File: config.mk
export PLATFORM = ihp-sg13g2
export DESIGN_NAME = config_reg_slave
export DESIGN_NICKNAME = d
export VERILOG_FILES = /design/src/rtl/config_reg_slave.sv
export SDC_FILE = /design/constraint.sdc
export NUM_CORES = 1
export LEC_CHECK = 0
export BUFFER_PORTS_ARGS = -buffer_cell sg13g2_buf_4
export CAP_MARGIN = 20
export CORE_AREA = 20 20 176 179
export CTS_CLUSTER_DIAMETER = 100
export CTS_CLUSTER_SIZE = 5
export DETAILED_ROUTE_END_ITERATION = 6
export DIE_AREA = 0 0 196 199
export GPL_TIMING_DRIVEN = 1
export PLACE_DENSITY = 0.78
export SLEW_MARGIN = 20
export SYNTH_ARGS = -nofsm -noshare
export SYNTH_HDL_FRONTEND = slang
export SYNTH_SLANG_ARGS = --single-unit
File: constraint.sdc
create_clock -name clk -period 1.4 [get_ports clk]
set_clock_uncertainty 0.2 [all_clocks]
set_input_delay 0.14 -clock clk [delete_from_list [all_inputs] [get_ports clk]]
set_output_delay 0.14 -clock clk [all_outputs]
set_load 0.02 [all_outputs]
File: src/rtl/config_reg_slave.sv
// config_reg_slave: addressed register-file slave with a one-deep read response
// register, read-before-write on collisions and out-of-range error flagging.
module config_reg_slave #(
  parameter int DATA_WIDTH = 8,
  parameter int DEPTH      = 16,
  parameter int ADDR_WIDTH = 4
) (
  input  logic                  clk,
  input  logic                  rst_n,
  input  logic                  r_en,
  input  logic                  w_en,
  input  logic [ADDR_WIDTH-1:0] addr,
  input  logic [DATA_WIDTH-1:0] write_data,
  output logic                  req_ready,
  output logic [DATA_WIDTH-1:0] read_data,
  output logic                  read_valid,
  input  logic                  read_ready,
  output logic                  read_err
);

  typedef enum logic {
    IDLE = 1'b0,
    RESP = 1'b1
  } state_t;

  localparam int unsigned DEPTH_U = DEPTH;

  state_t                  state_q, state_d;
  logic [DATA_WIDTH-1:0]   data_q, data_d;
  logic                    err_q, err_d;
  logic [DATA_WIDTH-1:0]   mem_q [DEPTH];
  logic [DATA_WIDTH-1:0]   rd_word;
  logic [31:0]             addr_ext;
  logic                    in_range;
  logic                    rd_fire;
  logic                    wr_fire;

  assign addr_ext  = 32'(addr);
  assign in_range  = (addr_ext < DEPTH_U);
  assign req_ready = (state_q == IDLE) || read_ready;
  assign rd_fire   = r_en && req_ready;
  assign wr_fire   = w_en && req_ready && in_range;

  // Read mux over the flop array; out-of-range addresses fall through to zero.
  always_comb begin
    rd_word = '0;
    for (int i = 0; i < DEPTH; i++) begin
      if (addr_ext == 32'(i)) rd_word = mem_q[i];
    end
  end

  // Words are flops rather than RAM because reset must clear every entry.
  genvar gi;
  generate
    for (gi = 0; gi < DEPTH; gi++) begin : g_mem
      always_ff @(posedge clk) begin
        if (!rst_n) begin
          mem_q[gi] <= '0;
        end else if (wr_fire && (addr_ext == 32'(gi))) begin
          mem_q[gi] <= write_data;
        end
      end
    end
  endgenerate

  always_comb begin
    state_d = state_q;
    data_d  = data_q;
    err_d   = err_q;
    if (rd_fire) begin
      // rd_word is sampled before the same-cycle write lands: read-before-write.
      state_d = RESP;
      data_d  = in_range ? rd_word : '0;
      err_d   = !in_range;
    end else if ((state_q == RESP) && read_ready) begin
      state_d = IDLE;
    end
  end

  always_ff @(posedge clk) begin
    if (!rst_n) begin
      state_q <= IDLE;
      data_q  <= '0;
      err_q   <= 1'b0;
    end else begin
      state_q <= state_d;
      data_q  <= data_d;
      err_q   <= err_d;
    end
  end

  assign read_valid = (state_q == RESP);
  assign read_data  = data_q;
  assign read_err   = err_q;

endmodule

==> flow_metrics.tcl <==
set metrics [dict create \
    core-area_um2 24100 \
    crit_family "buffers and inverters" \
    cp.buffers_inverters 4 \
    clk_latency_ns 0.36 \
    clk_transition_reported_paths_ns 0.02 \
    layout_min_cycle_time_ns 1.393 \
    synth_area_leaders "dfrbpq_1 (51%), nand2_1 (14%), o21ai_1 (9.8%)" \
    antenna_found_initial 0 \
    ys_types 27 \
    fin_ws_ns 0.007433 \
    finalNetCount 1137 \
    p_total_w 0.01078 \
    dp_hpwl_mm 22.59 \
    final_util_pct 69.75 \
    clk_path_buf_depth 3 \
    numCtsBuffers 49 \
    whs_endpoint "mem_q[1][18]$_SDFFCE_PN0P_" \
    worst_setup_path_end_kind "register" \
    required_ns 1.44 \
    grt_pass1_vias 6617 \
    htreeDepth 5 \
    yosysTopAreaCell "dfrbpq_1" \
    cp_common_cell "buf_2" \
    synth-main-ff-cell "dfrbpq_1" \
    fp.dieW_um 196 \
    whs_path_depth 7 \
    nWellTaps 0 \
    io-pin-count 28 \
    min_path_type "input port to register" \
    overflow 0 \
    hold_viol_final 0 \
    die_y_um 199 \
    firstDrtPassIters 5 \
    antennaDiodeCount 0 \
    p_leak_nw 574.3 \
    grt_pass1_wl_mm 46.33 \
    crit_type "input port to register" \
    grt_usage_pct 10.50 \
    yosys_warnings 1 \
    worst_pin_slew_ns 0.2683 \
    worst_path_max_delay_cell "dlygate4sd3_1" \
    min_from "addr[0]" \
    clock_sinks 137 \
    max-slew-margin-rel_pct 89.30 \
    placed_area_um2 14850 \
    drcViolationCount 0 \
    final_common_cell "nand2_1" \
    synth_seq_cells 137 \
    fin_area_um2 16810 \
    rows 41 \
    postRouteAntennaNets 0 \
    path_cells "dlygate4sd3_1, buf_4, buf_2, buf_2, nor2_1, a22oi_1, nor3_1, nor4_1, a21oi_1" \
    crit_fanout 7 \
    grt_max_degree 17 \
    r2r_end "read_data[6]$_SDFFE_PN0P_" \
    slew_viol_final 0 \
    syn_area_um2 13210 \
    clock.fmax_ghz 0.7181 \
    ff2ff_setup_slack_ns 0.09 \
    port_buffers 26 \
    cts.root.buffer_cell "buf_8" \
    ir_worst_vdd_mv 13.02 \
    cts_tree "built" \
    tns_ns 0 \
    r2r_cells 7 \
    wire_per_inst_um 27.50 \
    setup_viol 0 \
    r2r_start "read_valid$_SDFFE_PN0P_" \
    violations "fanout limit" \
    drt_iter0_markers 759 \
    drv_fanout 1 \
    finalWirelength_mm 30.99 \
    outcome "finished, violations left" \
    initial_core_util_pct 54.80 \
    drive_above_1_share_pct 14.20 \
    cp-start-kind "input port" \
    syn_inst 831 \
    final_cell_mix "nand2_1 (263), o21ai_1 (143), dfrbpq_1 (137), tiehi (137), buf_1 (87)" \
    place_congestion 0.5562 \
    vias_per_cell 6.204 \
    maxCapViolCount 0 \
    vias 6992 \
    period_share_pct 99.47 \
    crit_arrival_ns 1.44 \
    cpPeakStageDelay_ns 0.36 \
    post-place-ws_ns -0.01991 \
    synth_top_area_share_pct 50.82 \
    cellPowerDensity_nw_per_um2 641.1 \
    area_growth_pct 27.30 \
    ys_seq_area_share_pct 50.82 \
    postSynthAreaPerCell_um2 15.89 \
    rsz0062_at_grt "yes" \
    dieArea_um2 39000 \
]
-- where the power goes --
part | switching, W | internal (W)
Sequential | 0.0000249 | 0.00538
Combinational | 0.000325 | 0.000196
Clock | 0.00145 | 0.00340
Total | 0.00180 | 0.00898
-- layer usage --
metal,global-route usage (%),wire length [µm],vias up
Metal1,-,-,3353
Metal5,0,150,-
Metal3,15.11,12330,457
Metal2,27.62,15440,3164
Metal4,0.9669,3072,18
-- tightest hold or removal path: cells and delay by family --
family,cells,cell delay [ns]
AND/OR/NAND/NOR,4,0.20
AO/OA/AOI/OAI,1,0.04
buffers and inverters,2,0.19
-- repair_timing --
action                                  in CTS  in global routing
hold buffers                                13                  0
resized for setup                            0                 23
hold endpoints to repair                   131                  0
endpoints found under the setup margin       0                 88
setup buffers                                0                  8
-- cells by family (layout without fill, tap and decap cells) --
family / after synthesis / in the layout / share of synthesized area [%]
compound gates: 191 / 191 / 13.66
buf+inv: 89 / 249 / 7.982
flops: 137 / 137 / 50.82
mux: 27 / 27 / 4.163
other cells: 2 / 138 / 0.1099
simple gates: 385 / 385 / 23.26
-- Yosys cell counts (2+ instances only) --
cell / number
buf_2: 23
nand3_1: 41
mux4_1: 3
nand2_2: 9
nor3_1: 3
o21ai_1: 143
a22oi_1: 25
buf_8: 21
nor2_1: 7
nor4_1: 5
nand2b_1: 2
and2_1: 13
nor2_2: 13
nand2_1: 263
nand4_1: 7
inv_1: 7
buf_4: 5
buf_1: 33
a221oi_1: 5
a21oi_1: 18
mux2_1: 24
nor2b_1: 20
dfrbpq_1: 137
-- state kept, by name (all words and copies together) (netlist names) --
name        flops
read_valid      1
mem_q         128
read_data       8
-- area by class of cell --
type	instances	area (µm²)
clock buffers	49	1504
clock inverters	9	48.99
tie cells	138	1002
inverters	7	38.10
multi-input cells	603	5443
repair buffers	184	2065
flip-flops and latches	137	6711
fillers	1125	7290
-- through the flow --
stage          cells  hold slack, ns
2_1_floorplan    967         0.07009
3_3_place_gp    1049         0.08119
3_5_place_dp    1049         0.08513
4_1_cts         1120        0.005854
5_1_grt         1127         0.04107
6_report        1127         0.04631
-- how the worst max path moves through the flow --
stage	startpoint	cells after the start	end
finish	addr[1]	9	read_data[0]$_SDFFE_PN0P_
global route	addr[1]	11	mem_q[1][50]$_SDFFCE_PN0P_
CTS	addr[0]	9	read_data[1]$_SDFFE_PN0P_
detailed placement	read_ready	8	mem_q[1][12]$_SDFFCE_PN0P_
global placement	addr[0]	8	mem_q[0][42]$_SDFFCE_PN0P_
floorplan	read_valid$_SDFFE_PN0P_	9	mem_q[0][13]$_SDFFCE_PN0P_
(Power assumes the default switching activity.)
